File: src/rtl/div_arbiter.sv
// ---------------------------------------------------------------------------
// div_arbiter
//   Shares one sequential divider between two requesters. Round-robin grant,
//   operand latch, one-cycle divider start, then waits for the divider's
//   terminal pulse and returns quotient + status on a one-cycle done pulse.
//
// Parameters
//   DW         operand / quotient width
//   TO_CYCLES  watchdog limit in clocks (only with DIV_TIMEOUT_EN)
//
// Build option
//   DIV_TIMEOUT_EN  when defined, a watchdog aborts a hung divider with a
//                   one-cycle div_sclr and status 11. When undefined the
//                   arbiter waits indefinitely and div_sclr is tied 0.
//
// Ports
//   clk, rst_n             clock, asynchronous active-low reset
//   req0/req1              level requests, held until their done edge
//   a0,b0 / a1,b1          per-port dividend / divisor
//   done[1:0]              one-cycle completion pulse, bit i = port i
//   q_out, st_out          quotient and status (00 ok,01 dvz,10 ovf,11 tmo)
//   arb_busy               high whenever the FSM is not in IDLE
//   div_start, div_sclr    one-cycle start / synchronous clear to divider
//   div_a, div_b           latched operands to divider
//   div_busy, div_valid,
//   div_dvz, div_ovf, div_q divider status and result
// ---------------------------------------------------------------------------
module div_arbiter #(
  parameter int DW        = 10,
  parameter int TO_CYCLES = 64
) (
  input  logic          clk,
  input  logic          rst_n,
  input  logic          req0,
  input  logic          req1,
  input  logic [DW-1:0] a0,
  input  logic [DW-1:0] b0,
  input  logic [DW-1:0] a1,
  input  logic [DW-1:0] b1,
  output logic [1:0]    done,
  output logic [DW-1:0] q_out,
  output logic [1:0]    st_out,
  output logic          arb_busy,
  output logic          div_start,
  output logic          div_sclr,
  output logic [DW-1:0] div_a,
  output logic [DW-1:0] div_b,
  input  logic          div_busy,
  input  logic          div_valid,
  input  logic          div_dvz,
  input  logic          div_ovf,
  input  logic [DW-1:0] div_q
);

  localparam int NP = 2;

  typedef enum logic [2:0] {
    IDLE      = 3'd0,
    ISSUE     = 3'd1,
    WAIT_BUSY = 3'd2,
    RUN       = 3'd3,
    RESP      = 3'd4
  } state_t;

  localparam logic [1:0] ST_OK  = 2'b00;
  localparam logic [1:0] ST_DVZ = 2'b01;
  localparam logic [1:0] ST_OVF = 2'b10;
  localparam logic [1:0] ST_TMO = 2'b11;

  state_t                 r_state, w_next;
  logic                   r_last;   // port served most recently
  logic                   r_win;    // port owning the current transaction
  logic                   w_win;
  logic                   w_any;
  logic                   w_term;   // any divider terminal pulse
  logic                   w_tmo;    // watchdog expiry this cycle
  logic                   w_wait;   // waiting on the divider
  logic [NP-1:0]          w_req;
  logic [NP-1:0][DW-1:0]  w_a, w_b;

  assign w_req  = {req1, req0};
  assign w_a    = {a1, a0};
  assign w_b    = {b1, b0};
  assign w_any  = |w_req;
  assign w_term = div_valid | div_dvz | div_ovf;
  assign w_wait = (r_state == WAIT_BUSY) || (r_state == RUN);

  // Sole requester wins outright; on a tie the port not served last wins.
  assign w_win = (&w_req) ? ~r_last : w_req[1];

`ifdef DIV_TIMEOUT_EN
  localparam int CW = $clog2(TO_CYCLES + 1);
  logic [CW-1:0] r_cnt;

  always_ff @(posedge clk or negedge rst_n) begin
    if (!rst_n)                r_cnt <= '0;
    else if (r_state == ISSUE) r_cnt <= '0;
    else if (w_wait)           r_cnt <= r_cnt + CW'(1);
  end

  // The counter value seen here is the number of waiting cycles already
  // elapsed, so TO_CYCLES-1 marks the cycle the limit is reached. A real
  // terminal pulse in that same cycle takes priority.
  assign w_tmo = w_wait && (r_cnt == CW'(TO_CYCLES - 1)) && !w_term;
`else
  logic w_unused_to;
  assign w_unused_to = (TO_CYCLES > 0);
  assign w_tmo       = 1'b0;
`endif

  // State register
  always_ff @(posedge clk or negedge rst_n) begin
    if (!rst_n) r_state <= IDLE;
    else        r_state <= w_next;
  end

  // Next-state logic
  always_comb begin
    w_next = r_state;
    unique case (r_state)
      IDLE:      if (w_any) w_next = ISSUE;
      ISSUE:     w_next = WAIT_BUSY;
      // A terminal pulse coincident with busy rising still completes.
      WAIT_BUSY: if (w_term || w_tmo) w_next = RESP;
                 else if (div_busy)   w_next = RUN;
      RUN:       if (w_term || w_tmo) w_next = RESP;
      RESP:      w_next = IDLE;
      default:   w_next = IDLE;
    endcase
  end

  // FSM outputs
  always_comb begin
    arb_busy  = (r_state != IDLE);
    div_start = (r_state == ISSUE);
    div_sclr  = w_tmo;
  end

  for (genvar gi = 0; gi < NP; gi++) begin : g_done
    assign done[gi] = (r_state == RESP) && (r_win == 1'(gi));
  end

  // Grant, operand latch and result capture
  always_ff @(posedge clk or negedge rst_n) begin
    if (!rst_n) begin
      r_last <= 1'b1;
      r_win  <= 1'b0;
      div_a  <= '0;
      div_b  <= '0;
      q_out  <= '0;
      st_out <= ST_OK;
    end else begin
      unique case (r_state)
        IDLE: begin
          if (w_any) begin
            r_win <= w_win;
            div_a <= w_a[w_win];
            div_b <= w_b[w_win];
          end
        end
        WAIT_BUSY, RUN: begin
          if (w_term) begin
            q_out  <= div_valid ? div_q : '0;
            st_out <= div_valid ? ST_OK : (div_dvz ? ST_DVZ : ST_OVF);
          end else if (w_tmo) begin
            q_out  <= '0;
            st_out <= ST_TMO;
          end
        end
        RESP: begin
          r_last <= r_win;
          q_out  <= '0;
          st_out <= ST_OK;
        end
        default: ;
      endcase
    end
  end

endmodule

File: config.mk
export PLATFORM = ihp-sg13g2
export DESIGN_NAME = div_arbiter
export DESIGN_NICKNAME = d
export VERILOG_FILES = /design/src/rtl/div_arbiter.sv
export SDC_FILE = /design/constraint.sdc
export NUM_CORES = 1
export LEC_CHECK = 0
export ABC_AREA = 1
export CELL_PAD_IN_SITES_DETAIL_PLACEMENT = 1
export CELL_PAD_IN_SITES_GLOBAL_PLACEMENT = 2
export CORE_MARGIN = 25
export CORE_UTILIZATION = 39
export CTS_CLUSTER_SIZE = 5
export DETAILED_ROUTE_END_ITERATION = 16
export DONT_BUFFER_PORTS = 1
export PLACE_DENSITY = 0.89
export SLEW_MARGIN = 20
export SYNTH_ARGS = -nofsm -noshare
export SYNTH_HDL_FRONTEND = slang
export SYNTH_SLANG_ARGS = --single-unit
File: constraint.sdc
create_clock -name clk -period 1.3 [get_ports clk]
set_input_delay 0 -clock clk [delete_from_list [all_inputs] [get_ports clk]]
set_output_delay 0 -clock clk [all_outputs]
set_load 0.03 [all_outputs]
---- After elaboration in Yosys (flattened, before gate mapping) ----
Index checks and enable logic that the tools add are counted.
operators by class
  add/sub/neg operators ................... 0
  divide/modulo/power cells ............... 0
  muxes and demuxes ....................... 17
  shift operators ......................... 0
  $mul .................................... 0
  reduce and logical (&&, ||, !) cells .... 11
  order comparisons ....................... 1
  bitwise logic cells ..................... 4
  eq/ne operators ......................... 8
operators by type and width
  kind                                                 number
  two-way mux 10 bit                                   6
  one-hot mux 10 bit (2 select lines)                  1
  two-way mux 3 bit                                    4
  one-hot mux 3 bit (4 select lines)                   1
  == test 3 x 2 -> 1 bit (second input constant)       2
  two-way mux 2 bit                                    3
  inequality test 2 bit (second input constant)        3
  AND reduction 2 bit                                  3
  one-hot mux 2 bit (2 select lines)                   1
  OR reduction 2 bit                                   2
  == test 3 x 1 -> 1 bit (second input constant)       1
  == test 3 bit (second input constant)                1
  zero test 3 bit                                      1
  inequality test 3 bit (second input constant)        1
  AND reduction 3 bit                                  1
  nonzero test 3 bit                                   1
  logical AND 1 bit                                    2
  < comparator 1 x 2 -> 1 bit (second input constant)  1
  NOT 1 bit                                            2
  bitwise OR 1 bit                                     2
  nonzero test 2 bit                                   1
  two-way mux 1 bit                                    1
word-level totals
  flip-flop bits (word level) ............. 37
  input bits .............................. 58
  memories kept ........................... 0
  bits in writable memories ............... 0
  bits in latches ......................... 0
  memory bits (read-only) ................. 0

---- Depth between registers and ports, before layout ----
Gate-level depths: netlist of run 1.
  depth after elaboration ................. 4
  gate-level depth with buffers ........... 8
  mapped depth without buffers ............ 7

---- Worst setup path before layout of run 1 ----
No wires, ideal clock.
  kind .................................... flip-flop to flip-flop
  start ................................... register r_state[2]
  end ..................................... register r_win
  cell stages (with the launch flop) ...... 7
  path buffers ............................ 1
  clock period less this slack ............ 0.883 ns
  data required time ...................... 1.170 ns
  path slack .............................. 0.417 ns
  arrival ................................. 0.754 ns
  library setup time ...................... 0.130 ns
  path through ............................ dfrbpq_1 inv_1 nand2_2 nor2b_2 inv_2 buf_4 o21ai_1
between the ends
  longest elaborated chain between the ends .. 2
RTL lines
  item                                  line  text
  start, declared                       70    state_t r_state, w_next;
  start signal, assigned                114   else r_state <= w_next;
  zero test 3 bit                       153   unique case (r_state)
  AND reduction 2 bit (no source line)  -
  end signal, assigned                  156   r_win <= w_win;
  end, declared                         72    logic r_win;
No other way between the ends.
A chain may end at the register's enable or synchronous reset.

---- Final worst setup path of run 1 ----
  start ................................... register r_state[1]
  end ..................................... register q_out[2]
between the ends
  longest elaborated chain between the ends .. 4
  elaborated cells between the ends (all ways) .. 8
RTL lines
  item                                                                          line  text
  == test 3 x 2 -> 1 bit                                                        153
  OR reduction 2 bit                                                            153
  inequality test 2 bit (no source line) or nonzero test 2 bit (tied branches)  -
  AND reduction 2 bit (no source line)                                          -
  end signal, assigned                                                          163   q_out <= div_valid ? div_q : '0;
  end, declared                                                                 41    output logic [DW-1:0] q_out,
Parallel ways exist; a longest one is shown, timed or not.

==> results.sh, run 1 <==
export IMPL_status="completed"
export IMPL_cts_root_buffer="buf_4"
export IMPL_yosysTopAreaCellShare_pct=56.2
export IMPL_max_stage_delay_ns=0.38
export IMPL_die_h_um=141
export IMPL_synthFlopType="dfrbpq_1"
export IMPL_grt_max_degree=38
export IMPL_startpoint_type="flip-flop"
export IMPL_synthesis_nets=266
export IMPL_drive_above_1_share_pct=6.92
export IMPL_synth_avg_cell_area_um2=15.5
export IMPL_portBuffers=0
export IMPL_nNetsFinal=346
export IMPL_maxCapViolCount=0
export IMPL_cts_setup_buffers=0
export IMPL_drt_iter0_markers=113
export IMPL_yosys_area_top_type="dfrbpq_1"
export IMPL_htree_levels=3
export IMPL_crit_cells=8
export IMPL_max_clock_freq_ghz=0.858
export IMPL_synthTopCellsByArea="dfrbpq_1 56%, o21ai_1 15%, nand2_1 8.8%"
export IMPL_yosysSeqAreaShare_pct=56.2
export IMPL_fanout_violations=0
export IMPL_total_power_w=0.00443
export IMPL_n_tap_cell=0
export IMPL_p_leak_nw=223
export IMPL_drt_vias_per_instance=5.69
export IMPL_path_clk_slew_ns=0.04
export IMPL_rsz0062_at_grt="no"
export IMPL_setup_viol=0
export IMPL_via_count=1645
export IMPL_die_w_um=141
export IMPL_finalWeightedCongestion=0.541
export IMPL_cts_tree="built"
export IMPL_core_um2=7850
export IMPL_antennaDiodeCount=0
export IMPL_wirelength_mm=9.69
export IMPL_start_util_pct=41.1
export IMPL_grt_overflow_total=0
export IMPL_ys_top_cells_by_count="53 x o21ai_1, 39 x nand2_1, 37 x dfrbpq_1"
export IMPL_yosysWarnings=1
export IMPL_setup_tns_ns=0
export IMPL_cp_required_ns=1.40
export IMPL_cts_max_path_buffers=2
export IMPL_wire_per_inst_um=33.5
export IMPL_worstSkewPairLatency_ns=0.22
export IMPL_critPathMaxFanout=5
export IMPL_crit_arrival_ns=1.26
export IMPL_tightestPinTransition_ns=0.325
export IMPL_p_per_area_nw_per_um2=1020
export IMPL_synth_area_um2=3220
export IMPL_antenna_found_initial=0
export IMPL_num_rows=23
export IMPL_cp_top_family="buffers and inverters"
export IMPL_grt_pass1_wl_mm=13.6
export IMPL_critPathKind="reg2reg"
export IMPL_fin_util_pct=55.5
export IMPL_cp_slowest_cell="dlygate4sd3_1"
export IMPL_drc=0
export IMPL_grt_pass1_vias=1678
export IMPL_finalClockSkew_ns=0.00603
export IMPL_cts_buffers=9
export IMPL_maxSlewViolCount=0
export IMPL_gr_usage_all_layers_pct=6.50
export IMPL_rr_worst_depth=8
export IMPL_fin_crit_ns=1.17
export IMPL_io_pins=95
export IMPL_yosysMostFrequentCell="o21ai_1"
export IMPL_holdBufCountCts=58
export IMPL_path_cells="inv_1 -> nor2_2 -> inv_1 -> nor2_2 -> nor2b_2 -> nand2_1 -> o21ai_1 -> dlygate4sd3_1"
export IMPL_min_path_cells=4
export IMPL_synth_seq_cells=37
export IMPL_cts_resized=0
export IMPL_timing_final_crit_share_pct=89.7
export IMPL_vdd_drop_max_v=0.00642
export IMPL_ant_nets=0
export IMPL_final_hold_viol_count=0
export IMPL_dp_hpwl_mm=6.53
export IMPL_hold_class="in2reg"
export IMPL_cts_sinks=37
export IMPL_areaGrowthSynthToFinish_pct=35.0
export IMPL_synthCells=208
export IMPL_path_buf_inv=3
export IMPL_dr_pass1_iters=4
export IMPL_worstSetupEndpointType="flip-flop"
export IMPL_synth_cell_types=20
export IMPL_relSlewSlack_pct=87.1
export IMPL_dieArea_um2=19900
-- worst register-to-register path, stage delays in order, from the launching register on --
cell and delay [ns]:
dfrbpq_1 0.23, inv_1 0.07, nor2_2 0.07, inv_1 0.06
nor2_2 0.08, nor2b_2 0.07, nand2_1 0.04, o21ai_1 0.05
dlygate4sd3_1 0.38
-- layer usage --
metal	GRT usage [%]	vias up	wire [um]
Metal4	0	0	53
Metal3	9.11	14	4010
Metal1	-	855	-
Metal5	0	-	0
Metal2	18.0	776	5620
-- layout by cell type (no fill, tap or decap), types with 2 or more instances in the layout --
master,n
dlygate4sd3_1,58
inv_1,26
dfrbpq_1,37
a21oi_1,4
buf_1,19
nor2_2,3
buf_4,10
nor2b_2,2
nand2_1,39
nor2_1,25
nand3_1,3
o21ai_1,53
nor3_1,2
-- cell type report --
| cell class | instances | area (um^2) |
|---|---|---|
| fillers | 523 | 3490 |
| flip-flops and latches | 37 | 1810 |
| multi-input cells | 136 | 1140 |
| repair buffers | 79 | 1110 |
| inverters | 24 | 132 |
| clock buffers | 9 | 131 |
| clock inverters | 3 | 16.3 |
| tie cells | 1 | 7.26 |
-- stage by stage --
step / worst slack [ns] / cell area (um^2) / instances / hold WS [ns]
2_1_floorplan: 0.417 / 3220 / 208 / 0.0970
3_3_place_gp: 0.300 / 3220 / 213 / 0.115
3_5_place_dp: 0.196 / 3220 / 213 / 0.118
4_1_cts: 0.0806 / 4310 / 283 / 0.0134
5_1_grt: 0.0486 / 4350 / 289 / 0.0202
6_report: 0.134 / 4350 / 289 / 0.0232
-- kinds of logic after synthesis --
group | after synthesis | synth area share [%]
AO/OA/AOI/OAI | 58 | 16.5
AND/OR/NAND/NOR | 78 | 19.0
buffers and inverters | 34 | 8.05
other | 1 | 0.225
flip-flops | 37 | 56.2
-- sequential cells by signal, summed over array words and instances, names as in the netlist --
| name | flops |
|---|---|
| div_a | 10 |
| r_last | 1 |
| r_state | 3 |
| q_out | 10 |
| div_b | 10 |
| st_out | 2 |
| r_win | 1 |
-- path summary, 6_finish.rpt --
kind	start	end	slack, ns
worst max-delay path	r_state[1]	q_out[2]	0.13
worst min-delay path	req1	r_state[1]	0.02
worst max register to register	r_state[1]	q_out[2]	0.13
worst min register to register	r_win	r_win	0.31
max in group asynchronous	rst_n	q_out[3]	0.41
min in group asynchronous	rst_n	q_out[4]	0.32
-- power breakdown --
group          switching [W]  internal (W)  total (W)
clock network       0.000271      0.000261   0.000532
registers           0.000642       0.00224    0.00288
logic               0.000614      0.000404    0.00102
Power figures use the tool's default switching activity.
==> run 2: changes to the inputs <==
- CELL_PAD_IN_SITES_DETAIL_PLACEMENT: 1 -> default
- CELL_PAD_IN_SITES_GLOBAL_PLACEMENT: 2 -> default
- CORE_UTILIZATION: 39 -> 55
- PLACE_DENSITY: 0.89 -> 0.77
==> run 2 against run 1 <==
Effect of this change:
- non-clock buffer count is 4 higher
- combinational power is 5% higher
- final area is 0.50% higher
- hold slack worse by 0.0076 ns
- clock power is 2% lower
- first-iteration DRC count is 50% higher
- register-to-register slack worse by 0.04 ns
- worst setup slack worse by 0.042 ns
- flip-flop and latch count stayed put
- critical path depth is 1 lower
==> results.sh, run 2 (same netlist as run 1, synthesis figures left out) <==
export IMPL_startpoint_type="flip-flop"
export IMPL_die_w_um=127
export IMPL_cts_max_path_buffers=2
export IMPL_hold_class="in2reg"
export IMPL_path_clk_slew_ns=0.04
export IMPL_finalWeightedCongestion=0.565
export IMPL_cts_sinks=37
export IMPL_die_h_um=127
export IMPL_drt_metal2_wl_mm=5.60
export IMPL_wire_per_inst_um=33.0
export IMPL_fin_util_pct=80.3
export IMPL_grt_overflow_total=0
export IMPL_layout_commonest_cell="dlygate4sd3_1"
export IMPL_maxSlewViolCount=0
export IMPL_cts_buffers=9
export IMPL_tightestPinTransition_ns=0.317
export IMPL_maxCapViolCount=0
export IMPL_total_power_w=0.00448
export IMPL_r2r_end="div_b[1]"
export IMPL_cts_root_buffer="buf_4"
export IMPL_critPathMaxFanout=6
export IMPL_vdd_drop_max_v=0.00907
export IMPL_drt_iter0_markers=169
export IMPL_num_rows=19
export IMPL_p_per_area_nw_per_um2=1020
export IMPL_timing_final_crit_share_pct=92.9
export IMPL_areaGrowthSynthToFinish_pct=35.7
export IMPL_htree_levels=3
export IMPL_dr_pass1_iters=4
export IMPL_via_count=1828
export IMPL_ant_nets=0
export IMPL_worstSkewPairLatency_ns=0.22
export IMPL_cp_required_ns=1.39
export IMPL_worstSetupEndpointType="flip-flop"
export IMPL_finalClockSkew_ns=0.00471
export IMPL_fill_cells=196
export IMPL_gr_usage_all_layers_pct=8.43
export IMPL_dieArea_um2=16000
export IMPL_max_clock_freq_ghz=0.828
export IMPL_reg2reg_slack_ns=0.09
export IMPL_crit_arrival_ns=1.29
export IMPL_n_tap_cell=0
export IMPL_status="completed"
export IMPL_min_from="req1"
export IMPL_drc=0
export IMPL_cts_tree="built"
export IMPL_nNetsFinal=350
export IMPL_grt_max_degree=38
export IMPL_start_util_pct=59.2
export IMPL_rr_worst_depth=7
export IMPL_drt_vias_per_instance=6.24
export IMPL_min_to="r_state[1]"
export IMPL_final_hold_viol_count=0
export IMPL_fanout_violations=0
export IMPL_r2r_start="r_state[2]"
export IMPL_setup_viol=0
export IMPL_min_path_cells=4
export IMPL_grt_pass1_wl_mm=14.2
export IMPL_routed_wl_metal3_mm=3.65
export IMPL_fin_crit_ns=1.21
export IMPL_hold_worst_slack_ns=0.0156
export IMPL_grt_pass1_vias=1722
export IMPL_wirelength_mm=9.67
export IMPL_portBuffers=0
export IMPL_io_pins=95
export IMPL_drive_above_1_share_pct=6.48
export IMPL_critPathKind="reg2reg"
export IMPL_dr_wl_metal4_um=419
export IMPL_core_um2=5450
export IMPL_final_cell_mix="58 x dlygate4sd3_1, 53 x o21ai_1, 39 x nand2_1"
export IMPL_reg_top3="div_a x10, div_b x10, q_out x10"
export IMPL_dp_hpwl_mm=6.37
export IMPL_relSlewSlack_pct=87.4
export IMPL_antennaDiodeCount=0
export IMPL_p_leak_nw=108
export IMPL_antenna_found_initial=0
## run 2: cell count changes in the layout (fill, tap and decap cells not counted), sizes merged
cell	change
buf	+4
## run 2: how the worst max path moves through the flow
stage,from,end,slack [ns],depth (start not counted)
floorplan,r_state[2],r_win,0.42,6
global placement,r_state[2],div_a[8],0.21,6
detailed placement,r_state[1],div_a[0],0.12,7
CTS,r_state[1],q_out[4],0.11,8
global route,r_state[2],div_a[4],-0.006,6
finish,r_state[2],div_b[1],0.09,7
## run 2: timing repair
| item | in CTS | in global routing |
|---|---|---|
| hold endpoints to repair | 71 | 0 |
| gates resized for setup | 0 | 1 |
| setup buffers | 0 | 3 |
| hold buffers | 58 | 0 |
| setup endpoints to repair | 0 | 6 |
## run 2: report_power, final
group | internal, W | switching, W
Clock | 0.000261 | 0.000264
Sequential | 0.00224 | 0.000639
Combinational | 0.000417 | 0.000656
## run 2: cell type report
cell class,instances,area (um^2),area share (%)
clock buffers,9,131,2.99
clock inverters,3,16.3,0.373
tie cells,1,7.26,0.166
flip-flops and latches,37,1810,41.5
multi-input cells,136,1140,26.2
inverters,24,132,3.03
repair buffers,83,1130,25.8
## run 2: worst max-delay path, stage by stage (launching register included)
cell and delay (ns):
dfrbpq_1 0.22, inv_1 0.09, nand2_2 0.16, nor2b_2 0.16, buf_1 0.13, buf_1 0.12
o21ai_1 0.09, o21ai_1 0.11
## run 2: stage by stage
stage / instances / worst slack [ns] / cell area, um^2 / setup TNS (ns)
2_1_floorplan: 208 / 0.417 / 3220 / 0
3_3_place_gp: 214 / 0.214 / 3210 / 0
3_5_place_dp: 214 / 0.123 / 3210 / 0
4_1_cts: 284 / 0.108 / 4310 / 0
5_1_grt: 293 / -0.00614 / 4370 / -0.00701
6_report: 293 / 0.0917 / 4370 / 0
## run 2: metal layers
| metal | share of wire (%) | vias to the layer above | track usage, % |
|---|---|---|---|
| Metal5 | 0 | - | 0 |
| Metal1 | - | 864 | - |
| Metal2 | 58 | 882 | 25.0 |
| Metal3 | 38 | 82 | 10.5 |
| Metal4 | 4.3 | 0 | 0 |
